**config.mk**
```make
export PLATFORM = asap7
export DESIGN_NAME = mips_main_control
export DESIGN_NICKNAME = d
export VERILOG_FILES = /design/src/rtl/mips_main_control.sv
export SDC_FILE = /design/constraint.sdc
export NUM_CORES = 1
export LEC_CHECK = 0
export BUFFER_PORTS_ARGS = -buffer_cell BUFx3_ASAP7_75t_R
export CORE_ASPECT_RATIO = 0.7
export CORE_MARGIN = 1
export CORE_UTILIZATION = 57
export CORNER = TC
export CTS_BUF_LIST = BUFx4_ASAP7_75t_R BUFx8_ASAP7_75t_R
export CTS_CLUSTER_DIAMETER = 40
export DETAILED_ROUTE_END_ITERATION = 12
export GPL_TIMING_DRIVEN = 0
export PLACE_DENSITY = 0.82
export SYNTH_ARGS = -nofsm -noshare
export SYNTH_HDL_FRONTEND = slang
export SYNTH_SLANG_ARGS = --single-unit
```
**constraint.sdc**
```tcl
# times in ps, capacitances in fF
create_clock -name i_clk -period 337 [get_ports i_clk]
set_input_delay 33.7 -clock i_clk [delete_from_list [all_inputs] [get_ports i_clk]]
set_output_delay 33.7 -clock i_clk [all_outputs]
set_load 5 [all_outputs]
```
**src/rtl/mips_main_control.sv**
```systemverilog
// Multicycle MIPS main control: sequences each instruction through
// fetch/decode/execute/memory/writeback, drives the datapath enables and
// muxes, waits on the memory-ready handshake and counts retired instructions.
module mips_main_control #(
    parameter int COUNT_W = 32
) (
    input  logic               i_clk,
    input  logic               i_rst,
    input  logic [5:0]         i_op,
    input  logic               i_memReady,
    output logic               o_iorD,
    output logic               o_irWrite,
    output logic               o_memWrite,
    output logic               o_pcWrite,
    output logic               o_branch,
    output logic [1:0]         o_pcSrc,
    output logic               o_aluSrcA,
    output logic [1:0]         o_aluSrcB,
    output logic [1:0]         o_aluOp,
    output logic               o_regDst,
    output logic               o_memToReg,
    output logic               o_regWrite,
    output logic               o_retire,
    output logic               o_illegal,
    output logic [3:0]         o_state,
    output logic [COUNT_W-1:0] o_instrCount
);

    typedef enum logic [3:0] {
        FETCH  = 4'd0,
        DECODE = 4'd1,
        MEMADR = 4'd2,
        MEMRD  = 4'd3,
        MEMWB  = 4'd4,
        MEMWR  = 4'd5,
        EXEC   = 4'd6,
        ALUWB  = 4'd7,
        BRANCH = 4'd8,
        ADDIEX = 4'd9,
        ADDIWB = 4'd10,
        JUMP   = 4'd11
    } state_t;

    localparam logic [5:0] OP_LW   = 6'b100011;
    localparam logic [5:0] OP_SW   = 6'b101011;
    localparam logic [5:0] OP_RT   = 6'b000000;
    localparam logic [5:0] OP_BEQ  = 6'b000100;
    localparam logic [5:0] OP_ADDI = 6'b001000;
    localparam logic [5:0] OP_J    = 6'b000010;

    state_t             state_q, state_d;
    logic [COUNT_W-1:0] count_q, count_d;

    // Output decode and next-state selection; only i_memReady gating is Mealy.
    always_comb begin
        state_d    = FETCH;
        o_iorD     = 1'b0;
        o_irWrite  = 1'b0;
        o_memWrite = 1'b0;
        o_pcWrite  = 1'b0;
        o_branch   = 1'b0;
        o_pcSrc    = 2'b00;
        o_aluSrcA  = 1'b0;
        o_aluSrcB  = 2'b00;
        o_aluOp    = 2'b00;
        o_regDst   = 1'b0;
        o_memToReg = 1'b0;
        o_regWrite = 1'b0;
        o_retire   = 1'b0;
        o_illegal  = 1'b0;
        case (state_q)
            FETCH: begin
                o_aluSrcB = 2'b01;
                o_irWrite = i_memReady;
                o_pcWrite = i_memReady;
                state_d   = i_memReady ? DECODE : FETCH;
            end
            DECODE: begin
                // Precompute the branch target into ALUOut.
                o_aluSrcB = 2'b11;
                case (i_op)
                    OP_LW, OP_SW: state_d = MEMADR;
                    OP_RT:        state_d = EXEC;
                    OP_BEQ:       state_d = BRANCH;
                    OP_ADDI:      state_d = ADDIEX;
                    OP_J:         state_d = JUMP;
                    default: begin
                        state_d   = FETCH;
                        o_illegal = 1'b1;
                    end
                endcase
            end
            MEMADR: begin
                o_aluSrcA = 1'b1;
                o_aluSrcB = 2'b10;
                state_d   = (i_op == OP_LW) ? MEMRD : MEMWR;
            end
            MEMRD: begin
                o_iorD  = 1'b1;
                state_d = i_memReady ? MEMWB : MEMRD;
            end
            MEMWB: begin
                o_memToReg = 1'b1;
                o_regWrite = 1'b1;
                o_retire   = 1'b1;
            end
            MEMWR: begin
                o_iorD     = 1'b1;
                o_memWrite = 1'b1;
                o_retire   = i_memReady;
                state_d    = i_memReady ? FETCH : MEMWR;
            end
            EXEC: begin
                o_aluSrcA = 1'b1;
                o_aluOp   = 2'b10;
                state_d   = ALUWB;
            end
            ALUWB: begin
                o_regDst   = 1'b1;
                o_regWrite = 1'b1;
                o_retire   = 1'b1;
            end
            BRANCH: begin
                o_aluSrcA = 1'b1;
                o_aluOp   = 2'b01;
                o_pcSrc   = 2'b01;
                o_branch  = 1'b1;
                o_retire  = 1'b1;
            end
            ADDIEX: begin
                o_aluSrcA = 1'b1;
                o_aluSrcB = 2'b10;
                state_d   = ADDIWB;
            end
            ADDIWB: begin
                o_regWrite = 1'b1;
                o_retire   = 1'b1;
            end
            JUMP: begin
                o_pcSrc   = 2'b10;
                o_pcWrite = 1'b1;
                o_retire  = 1'b1;
            end
            default: state_d = FETCH;
        endcase
    end

    // Retired-instruction counter wraps freely.
    always_comb begin
        count_d = count_q;
        if (o_retire) count_d = count_q + COUNT_W'(1);
    end

    // State and counter registers with synchronous reset.
    always_ff @(posedge i_clk) begin
        if (i_rst) begin
            state_q <= FETCH;
            count_q <= '0;
        end else begin
            state_q <= state_d;
            count_q <= count_d;
        end
    end

    assign o_state      = state_q;
    assign o_instrCount = count_q;

endmodule

```
==> impl_metrics.json, run 1 <==
{
  "powerDensity_nw_per_um2": 5296,
  "grt_max_degree": 11,
  "yosysSeqAreaShare": 0.2775,
  "layout-drive-gt1-share": 0.3740,
  "dp_slack_ps": 28.51,
  "holdBufCountCts": 0,
  "synth_top_area_cell": "DFFHQNx1",
  "dp.cells": 432,
  "num_io_pins": 62,
  "start_util": 0.6040,
  "core_um2": 62.64,
  "drv_cap": 0,
  "die_h_um": 8.816,
  "start_kind": "flip-flop",
  "path_buf_inv": 4,
  "routed_via_density": 7.719,
  "worst_slack_ps": 11.81,
  "max_clock_freq_mhz": 3075,
  "hold_end": "o_instrCount[9]",
  "ys_types": 29,
  "postRouteAntennaNets": 0,
  "placementRows": 24,
  "r2r_start": "o_instrCount[0]",
  "syn_avg_cell_area_um2": 0.1164,
  "port_buffers": 59,
  "cp.arrival_ps": 291,
  "holdPathStages": 2,
  "drt_pre_antenna_iters": 3,
  "final_cells": 441,
  "fin_nets": 401,
  "worstReg2RegEnd": "o_instrCount[29]",
  "p_total_mw": 0.2407,
  "vias": 3404,
  "reg2regPathDepth": 6,
  "crit_chain": "INVx1, AND2x2, AO221x1, INVx1, BUFx6f, BUFx3",
  "finClkSkew_ps": 3.838,
  "period_needed_ps": 325.2,
  "cts_sinks": 36,
  "cp.required_ps": 303,
  "wire_per_inst_um": 2.048,
  "hold_viol": 0,
  "finalMaxSlewViolations": 0,
  "grt_pass1_wl_um": 1392,
  "diodes": 0,
  "dieArea_um2": 103.5,
  "clockBufferDepth": 2,
  "fillCellCount": 362,
  "min_path_type": "in -> reg",
  "synth_warnings": 1,
  "most-common-layout-cells": "BUFx3 (65), INVx1 (48), DFFHQNx1 (36), AND3x1 (28), OR4x1 (27)",
  "setup_tns_ps": 0,
  "clock_latency_ps": 56,
  "numCtsBuffers": 5,
  "synth_fp_nets": 334,
  "drt_iter0_markers": 81,
  "slowest_delay_ps": 57,
  "crit_type": "reg -> out",
  "syn_to_final_growth_pct": 20.15,
  "yosysTopAreaCellShare": 0.2775,
  "setup_viol": 0,
  "run_status": "finished, final reports clean",
  "power_leakage_nw": 46.91,
  "finalWeightedCongestion": 0.5735,
  "irDropWorstVdd_mv": 1.907,
  "synth_area_um2": 37.84,
  "overflow": 0,
  "endpoint_kind": "output port",
  "ys_top_cells_by_area": "DFFHQNx1 (28%), OR4x1 (7.3%), AND3x1 (6.5%)",
  "grt_use_total": 0.1055,
  "grt_setup_unrepaired": "false",
  "cts_htree_levels": 2,
  "path_delay_family": "buffers and inverters",
  "drc": 0,
  "postSynthCellCount": 325,
  "cp_max_fo": 10,
  "hp-start": "i_rst",
  "final_common_cell": "BUFx3",
  "path_clk_slew_ps": 22,
  "synth-seq-cells": 36,
  "die_w_um": 11.74,
  "place_hpwl_um": 690.7,
  "relSlewSlack": 0.7748,
  "r2r_slack_ps": 24,
  "crit_top_cell": "INVx1",
  "worst_pin_slew_ps": 72.06,
  "cts_tree": "built",
  "cp_slowest_cell": "DFFHQNx1",
  "grt_pass1_vias": 2898,
  "fin_crit_sh": 0.9650,
  "drt_wl_total_um": 903,
  "cts-root-buf": "BUFx4"
}
-- area by class of cell --
| type | instances | area [um2] | share of cell area |
|---|---|---|---|
| sequential | 36 | 10.50 | 0.2309 |
| buffer | 20 | 1.677 | 0.03688 |
| tap | 48 | 1.400 | 0.03079 |
| inverter | 51 | 2.274 | 0.05003 |
| clock buffer | 8 | 0.8894 | 0.01956 |
| multi-input combinational | 218 | 23.47 | 0.5164 |
| timing repair buffer | 60 | 5.249 | 0.1155 |
-- repair_timing --
action,4_1_cts,5_1_grt
hold endpoints to repair,0,0
setup buffers,1,0
resized for setup,1,3
setup endpoints to repair,1,1
-- worst max-delay path by stage --
stage / startpoint / end / slack [ps] / cells past startpoint
floorplan: o_state[0] / o_instrCount[31] / 36 / 7
global placement: o_instrCount[0] / o_instrCount[29] / 32 / 6
detailed placement: o_instrCount[0] / o_instrCount[29] / 29 / 6
CTS: o_state[3] / o_retire / 6 / 6
global route: o_state[0] / o_retire / 1 / 6
finish: o_state[0] / o_retire / 12 / 6
-- synth_stat cells, drive strengths merged --
| master | number |
|---|---|
| NOR3 | 4 |
| OA21 | 12 |
| AO221 | 2 |
| AO21 | 25 |
| OAI21 | 4 |
| XOR2 | 1 |
| AND3 | 28 |
| OA211 | 3 |
| AO31 | 7 |
| OA31 | 8 |
| NAND3 | 2 |
| AND4 | 10 |
| NAND2 | 3 |
| XNOR2 | 4 |
| AND2 | 9 |
| NOR2 | 18 |
| AOI211 | 1 |
| OR3 | 24 |
| AOI21 | 1 |
| DFFHQN | 36 |
| OR4 | 27 |
| OR5 | 6 |
| INV | 51 |
| OR2 | 12 |
| AND5 | 7 |
| BUF | 20 |
-- power by group --
part	total (mW)	leakage, nW	internal (mW)	switching, mW
logic	0.0244	38.0	0.0106	0.0138
clock network	0.0899	1.07	0.0471	0.0428
registers	0.126	7.88	0.126	0.000294
total	0.241	46.9	0.184	0.0569
-- stage by stage --
step / cell area [um2] / util / hold WS, ps
after floorplan: 37.84 / - / 57.42
after global placement: 44.40 / 0.7088 / 64.20
after detailed placement: 44.40 / 0.7088 / 63.64
after CTS: 45.40 / 0.7249 / 3.308
after global routing: 45.46 / 0.7258 / 3.804
final: 45.46 / 0.7258 / 3.445
-- metal layers --
metal / global-route usage / wire (um) / part of all wire
M7: 0 / 0 / 0
M5: 0.02582 / 30 / 0.033
M2: 0.2753 / 357 / 0.40
M4: 0.03861 / 133 / 0.15
M6: 0 / 0 / 0
M3: 0.1771 / 382 / 0.42
-- state kept, by name, indices dropped and copies added, names as in the netlist --
signal        flops
o_state           4
o_instrCount     32
-- logic make-up (layout without fill, tap and decap cells) --
group / after synthesis / in the layout / share of synthesized area
XOR/XNOR: 5 / 5 / 0.02119
flip-flops: 36 / 36 / 0.2775
AO/OA/AOI/OAI: 63 / 63 / 0.2166
AND/OR/NAND/NOR: 150 / 150 / 0.3827
buffers and inverters: 71 / 139 / 0.1021
(Power assumes the default switching activity.)
==> run 2: changes to the inputs <==
- REMOVE_ABC_BUFFERS: unset -> 1
==> impl_metrics.json, run 2 (synthesis results as in run 1) <==
{
  "cp.arrival_ps": 296,
  "finalMaxSlewViolations": 0,
  "setup_viol": 0,
  "fillCellCount": 344,
  "placementRows": 24,
  "relSlewSlack": 0.3326,
  "finalWeightedCongestion": 0.5668,
  "cts-root-buf": "BUFx4",
  "largest_reg_flops": 32,
  "path_delay_family": "buffers and inverters",
  "drt_wl_total_um": 888,
  "grt_use_total": 0.1056,
  "cp_max_fo": 32,
  "layout-drive-gt1-share": 0.3681,
  "run_status": "finished, final reports clean",
  "place_hpwl_um": 609.2,
  "final_cells": 431,
  "numCtsBuffers": 5,
  "path_clk_slew_ps": 21,
  "overflow": 0,
  "worst_slack_ps": 7.240,
  "crit_chain": "INVx1, AND2x2, AO221x2, INVx5, BUFx3",
  "power_leakage_nw": 45.55,
  "grt_pass1_vias": 2947,
  "vias": 3384,
  "fin_crit_sh": 0.9785,
  "clockBufferDepth": 2,
  "clock_latency_ps": 56,
  "worst_pin_slew_ps": 213.6,
  "hold_viol": 0,
  "drv_cap": 0,
  "finClkSkew_ps": 4.165,
  "endpoint_kind": "output port",
  "core_um2": 62.64,
  "cts_tree": "built",
  "seq_area_um2": 10.56,
  "die_h_um": 8.816,
  "powerDensity_nw_per_um2": 5023,
  "crit_type": "reg -> out",
  "dp_slack_ps": -241.4,
  "min_path_type": "in -> reg",
  "dieArea_um2": 103.5,
  "grt_setup_unrepaired": "false",
  "multiInputGateArea_um2": 23.63,
  "cts_htree_levels": 2,
  "dp.cells": 414,
  "wire_per_inst_um": 2.060,
  "port_buffers": 61,
  "cts_sinks": 36,
  "most-common-layout-cells": "BUFx3 (69), INVx1 (48), DFFHQNx1 (32), AND3x1 (28), OR4x1 (27)",
  "fin_nets": 392,
  "diodes": 0,
  "drt_iter0_markers": 123,
  "num_io_pins": 62,
  "path_buf_inv": 3,
  "final_common_cell": "BUFx3",
  "max_clock_freq_mhz": 3033,
  "slowest_delay_ps": 64,
  "drc": 0,
  "cp_slowest_cell": "DFFHQNx2",
  "start_kind": "flip-flop",
  "die_w_um": 11.74,
  "grt_max_degree": 33,
  "period_needed_ps": 329.8,
  "drt_pre_antenna_iters": 4,
  "routed_via_density": 7.852,
  "postRouteAntennaNets": 0,
  "start_util": 0.6040,
  "syn_to_final_growth_pct": 18.11,
  "irDropWorstVdd_mv": 1.657,
  "setup_tns_ps": 0,
  "grt_pass1_wl_um": 1417,
  "cp.required_ps": 303
}
[run 2: cell types whose count changed in the layout (fill, tap and decap cells not counted)]
cell | previous run | this run
BUFx2 | 13 | 1
BUFx3 | 65 | 69
DFFHQNx1 | 36 | 32
DFFHQNx2 | 0 | 4
BUFx6f | 2 | 0
AO221x2 | 0 | 1
BUFx4 | 7 | 6
BUFx8 | 1 | 0
INVx5 | 0 | 1
[run 2: final timing paths]
check,from,endpoint,slack [ps],cells past startpoint
setup / recovery,o_state[0],o_retire,7,5
hold / removal,i_rst,o_instrCount[9],13,3
hold reg to reg,o_instrCount[31],o_instrCount[31],69,2
setup reg to reg,o_instrCount[19],o_instrCount[31],28,5
[run 2: through the flow]
| step | util | hold WS, ps | total power, mW | cell area (um2) |
|---|---|---|---|---|
| 6_report | 0.7135 | 13.24 | 0.2245 | 44.69 |
| 5_1_grt | 0.7135 | 12.44 | 0.2289 | 44.69 |
| 4_1_cts | 0.7135 | 12.90 | 0.2245 | 44.69 |
| 3_5_place_dp | 0.6858 | 58.13 | 0.1545 | 42.95 |
| 3_3_place_gp | 0.6858 | 58.58 | 0.1543 | 42.95 |
| 2_1_floorplan | - | 29.39 | 0.1461 | 36.22 |
[run 2: worst min-delay path, stage by stage]
cell      delay [ps]
BUFx2             13
BUFx3             22
AOI211x1          12
[run 2: layer usage]
layer / GRT usage / wire length [um]
M3: 0.1765 / 377
M2: 0.2608 / 335
M5: 0.03607 / 36
M7: 0 / 0
M4: 0.04680 / 138
M6: 0 / 0
[run 2: timing repair]
action | CTS | global route
resized for setup | 10 | 0
hold endpoints to repair | 1 | 0
setup endpoints to repair | 34 | 0
setup buffers | 8 | 0
hold buffers | 1 | 0
[run 2: final cells by class]
type,instances,area share
multi-input cells,219,0.5289
clock buffers,6,0.01370
flip-flops and latches,36,0.2362
clock inverters,1,0.001305
repair buffers,70,0.1367
well taps,48,0.03132
inverters,51,0.05188
[run 2: report_power, final]
part / switching, mW / total, mW / internal, mW / leakage, nW
registers: 0.000348 / 0.127 / 0.126 / 8.09
clock network: 0.0408 / 0.0736 / 0.0329 / 0.767
logic: 0.0138 / 0.0242 / 0.0103 / 36.7
==> run 3: changes to the inputs <==
- CELL_PAD_IN_SITES_DETAIL_PLACEMENT: unset -> 0
- CELL_PAD_IN_SITES_GLOBAL_PLACEMENT: unset -> 1
- CORE_UTILIZATION: 57 -> 44
- PLACE_DENSITY: 0.82 -> 0.83
==> impl_metrics.json, run 3 (synthesis results as in run 1) <==
{
  "run_status": "finished, final reports clean",
  "cts_tree": "built",
  "p_total_mw": 0.2389,
  "wl_m2_um": 392,
  "drt_wl_total_um": 909,
  "cp_max_fo": 32,
  "cp_slowest_cell": "DFFHQNx2",
  "grt_pass1_vias": 2867,
  "drc": 0,
  "relSlewSlack": 0.2901,
  "worst_pin_slew_ps": 227.2,
  "routed_via_density": 7.464,
  "min_path_type": "in -> reg",
  "irDropWorstVdd_mv": 2.654,
  "route.m4.wl_um": 97,
  "layout-drive-gt1-share": 0.3698,
  "clockBufferDepth": 2,
  "wire_per_inst_um": 2.066,
  "cp.required_ps": 303,
  "die_w_um": 13.08,
  "drt_iter0_markers": 87,
  "crit_type": "reg -> out",
  "cp.arrival_ps": 293,
  "clock_latency_ps": 55,
  "max_clock_freq_mhz": 3063,
  "final_cells": 440,
  "start_kind": "flip-flop",
  "slowest_delay_ps": 63,
  "die_h_um": 9.758,
  "powerDensity_nw_per_um2": 5290,
  "final_common_cell": "BUFx3",
  "cts_sinks": 36,
  "fin_nets": 392,
  "setup_viol": 0,
  "diodes": 0,
  "path_clk_slew_ps": 21,
  "start_util": 0.4543,
  "dp.cells": 422,
  "period_needed_ps": 326.4,
  "grt_setup_unrepaired": "false",
  "crit_top_cell": "BUFx3",
  "finalMaxSlewViolations": 0,
  "syn_to_final_growth_pct": 19.35,
  "crit_chain": "BUFx3, AO21x1, AO221x2, INVx6, BUFx3",
  "port_buffers": 61,
  "finalHoldWorstSlack_ps": 13.69,
  "endpoint_kind": "output port",
  "num_io_pins": 62,
  "grt_max_degree": 33,
  "grt_use_total": 0.08693,
  "drt_pre_antenna_iters": 5,
  "grt_pass1_wl_um": 1430,
  "vias": 3284,
  "hold_viol": 0,
  "wl_m3_um": 385,
  "place_hpwl_um": 620,
  "placementRows": 28,
  "fin_crit_sh": 0.9686,
  "power_leakage_nw": 45.97,
  "most-common-layout-cells": "BUFx3 (69), INVx1 (48), DFFHQNx1 (32), AND3x1 (28), OR4x1 (27)",
  "postRouteAntennaNets": 0,
  "cts-root-buf": "BUFx4",
  "fillCellCount": 490,
  "finalWeightedCongestion": 0.5462,
  "core_um2": 83.28,
  "largest_reg_flops": 32,
  "setup_tns_ps": 0,
  "drv_cap": 0,
  "numCtsBuffers": 5,
  "finClkSkew_ps": 3.452,
  "dieArea_um2": 127.7,
  "overflow": 0,
  "cts_htree_levels": 2
}
==> run 3: cell type report <==
cell class              count  area, um2  area share
well taps                  56      1.633     0.03616
multi-input cells         219      23.63      0.5234
repair buffers             70      6.109      0.1353
clock buffers               8     0.8894     0.01970
flip-flops and latches     36      10.56      0.2338
inverters                  51      2.333     0.05166
==> run 3: final timing paths <==
kind / slack, ps / endpoint / cells after the start / startpoint
min reg2reg: 69 / o_instrCount[31] / 2 / o_instrCount[31]
max reg2reg: 26 / o_instrCount[31] / 5 / o_instrCount[19]
max: 11 / o_retire / 5 / o_state[0]
min: 14 / o_instrCount[9] / 3 / i_rst
==> run 3: worst max-delay path: cells and delay by family (launching register included) <==
family	cells	cell delay [ps]
compound gates	2	75
buf+inv	3	95
flops	1	63
==> run 3: routing by layer <==
| layer | vias up | global-route usage | share of wire |
|---|---|---|---|
| M1 | 1280 | - | - |
| M2 | 1717 | 0.2316 | 0.43 |
| M3 | 231 | 0.1419 | 0.42 |
| M4 | 56 | 0.03071 | 0.11 |
| M5 | 0 | 0.02498 | 0.037 |
| M6 | 0 | 0 | 0 |
| M7 | - | 0 | 0 |
==> run 3: through the flow <==
stage                       util  worst slack, ps  cell area (um2)
final                     0.5422            10.57            45.15
after global routing      0.5422           0.9219            45.15
after CTS                 0.5420            6.690            45.14
after detailed placement  0.5186           -243.7            43.19
after global placement    0.5186           -246.1            43.19
after floorplan                -           -205.1            36.22
==> run 3: what timing repair did <==
item                                    4_1_cts  5_1_grt
endpoints found under the hold margin         1        0
setup buffers                                 8        0
gates resized for setup                      10        1
pin swaps                                     1        0
endpoints found under the setup margin       34        1
hold buffers                                  1        0
gates cloned                                  1        0
==> run 3: power by group <==
part,internal (mW),switching [mW],total [mW]
logic,0.0101,0.0136,0.0238
clock network,0.0471,0.0414,0.0885
registers,0.126,0.000318,0.127
total,0.183,0.0554,0.239
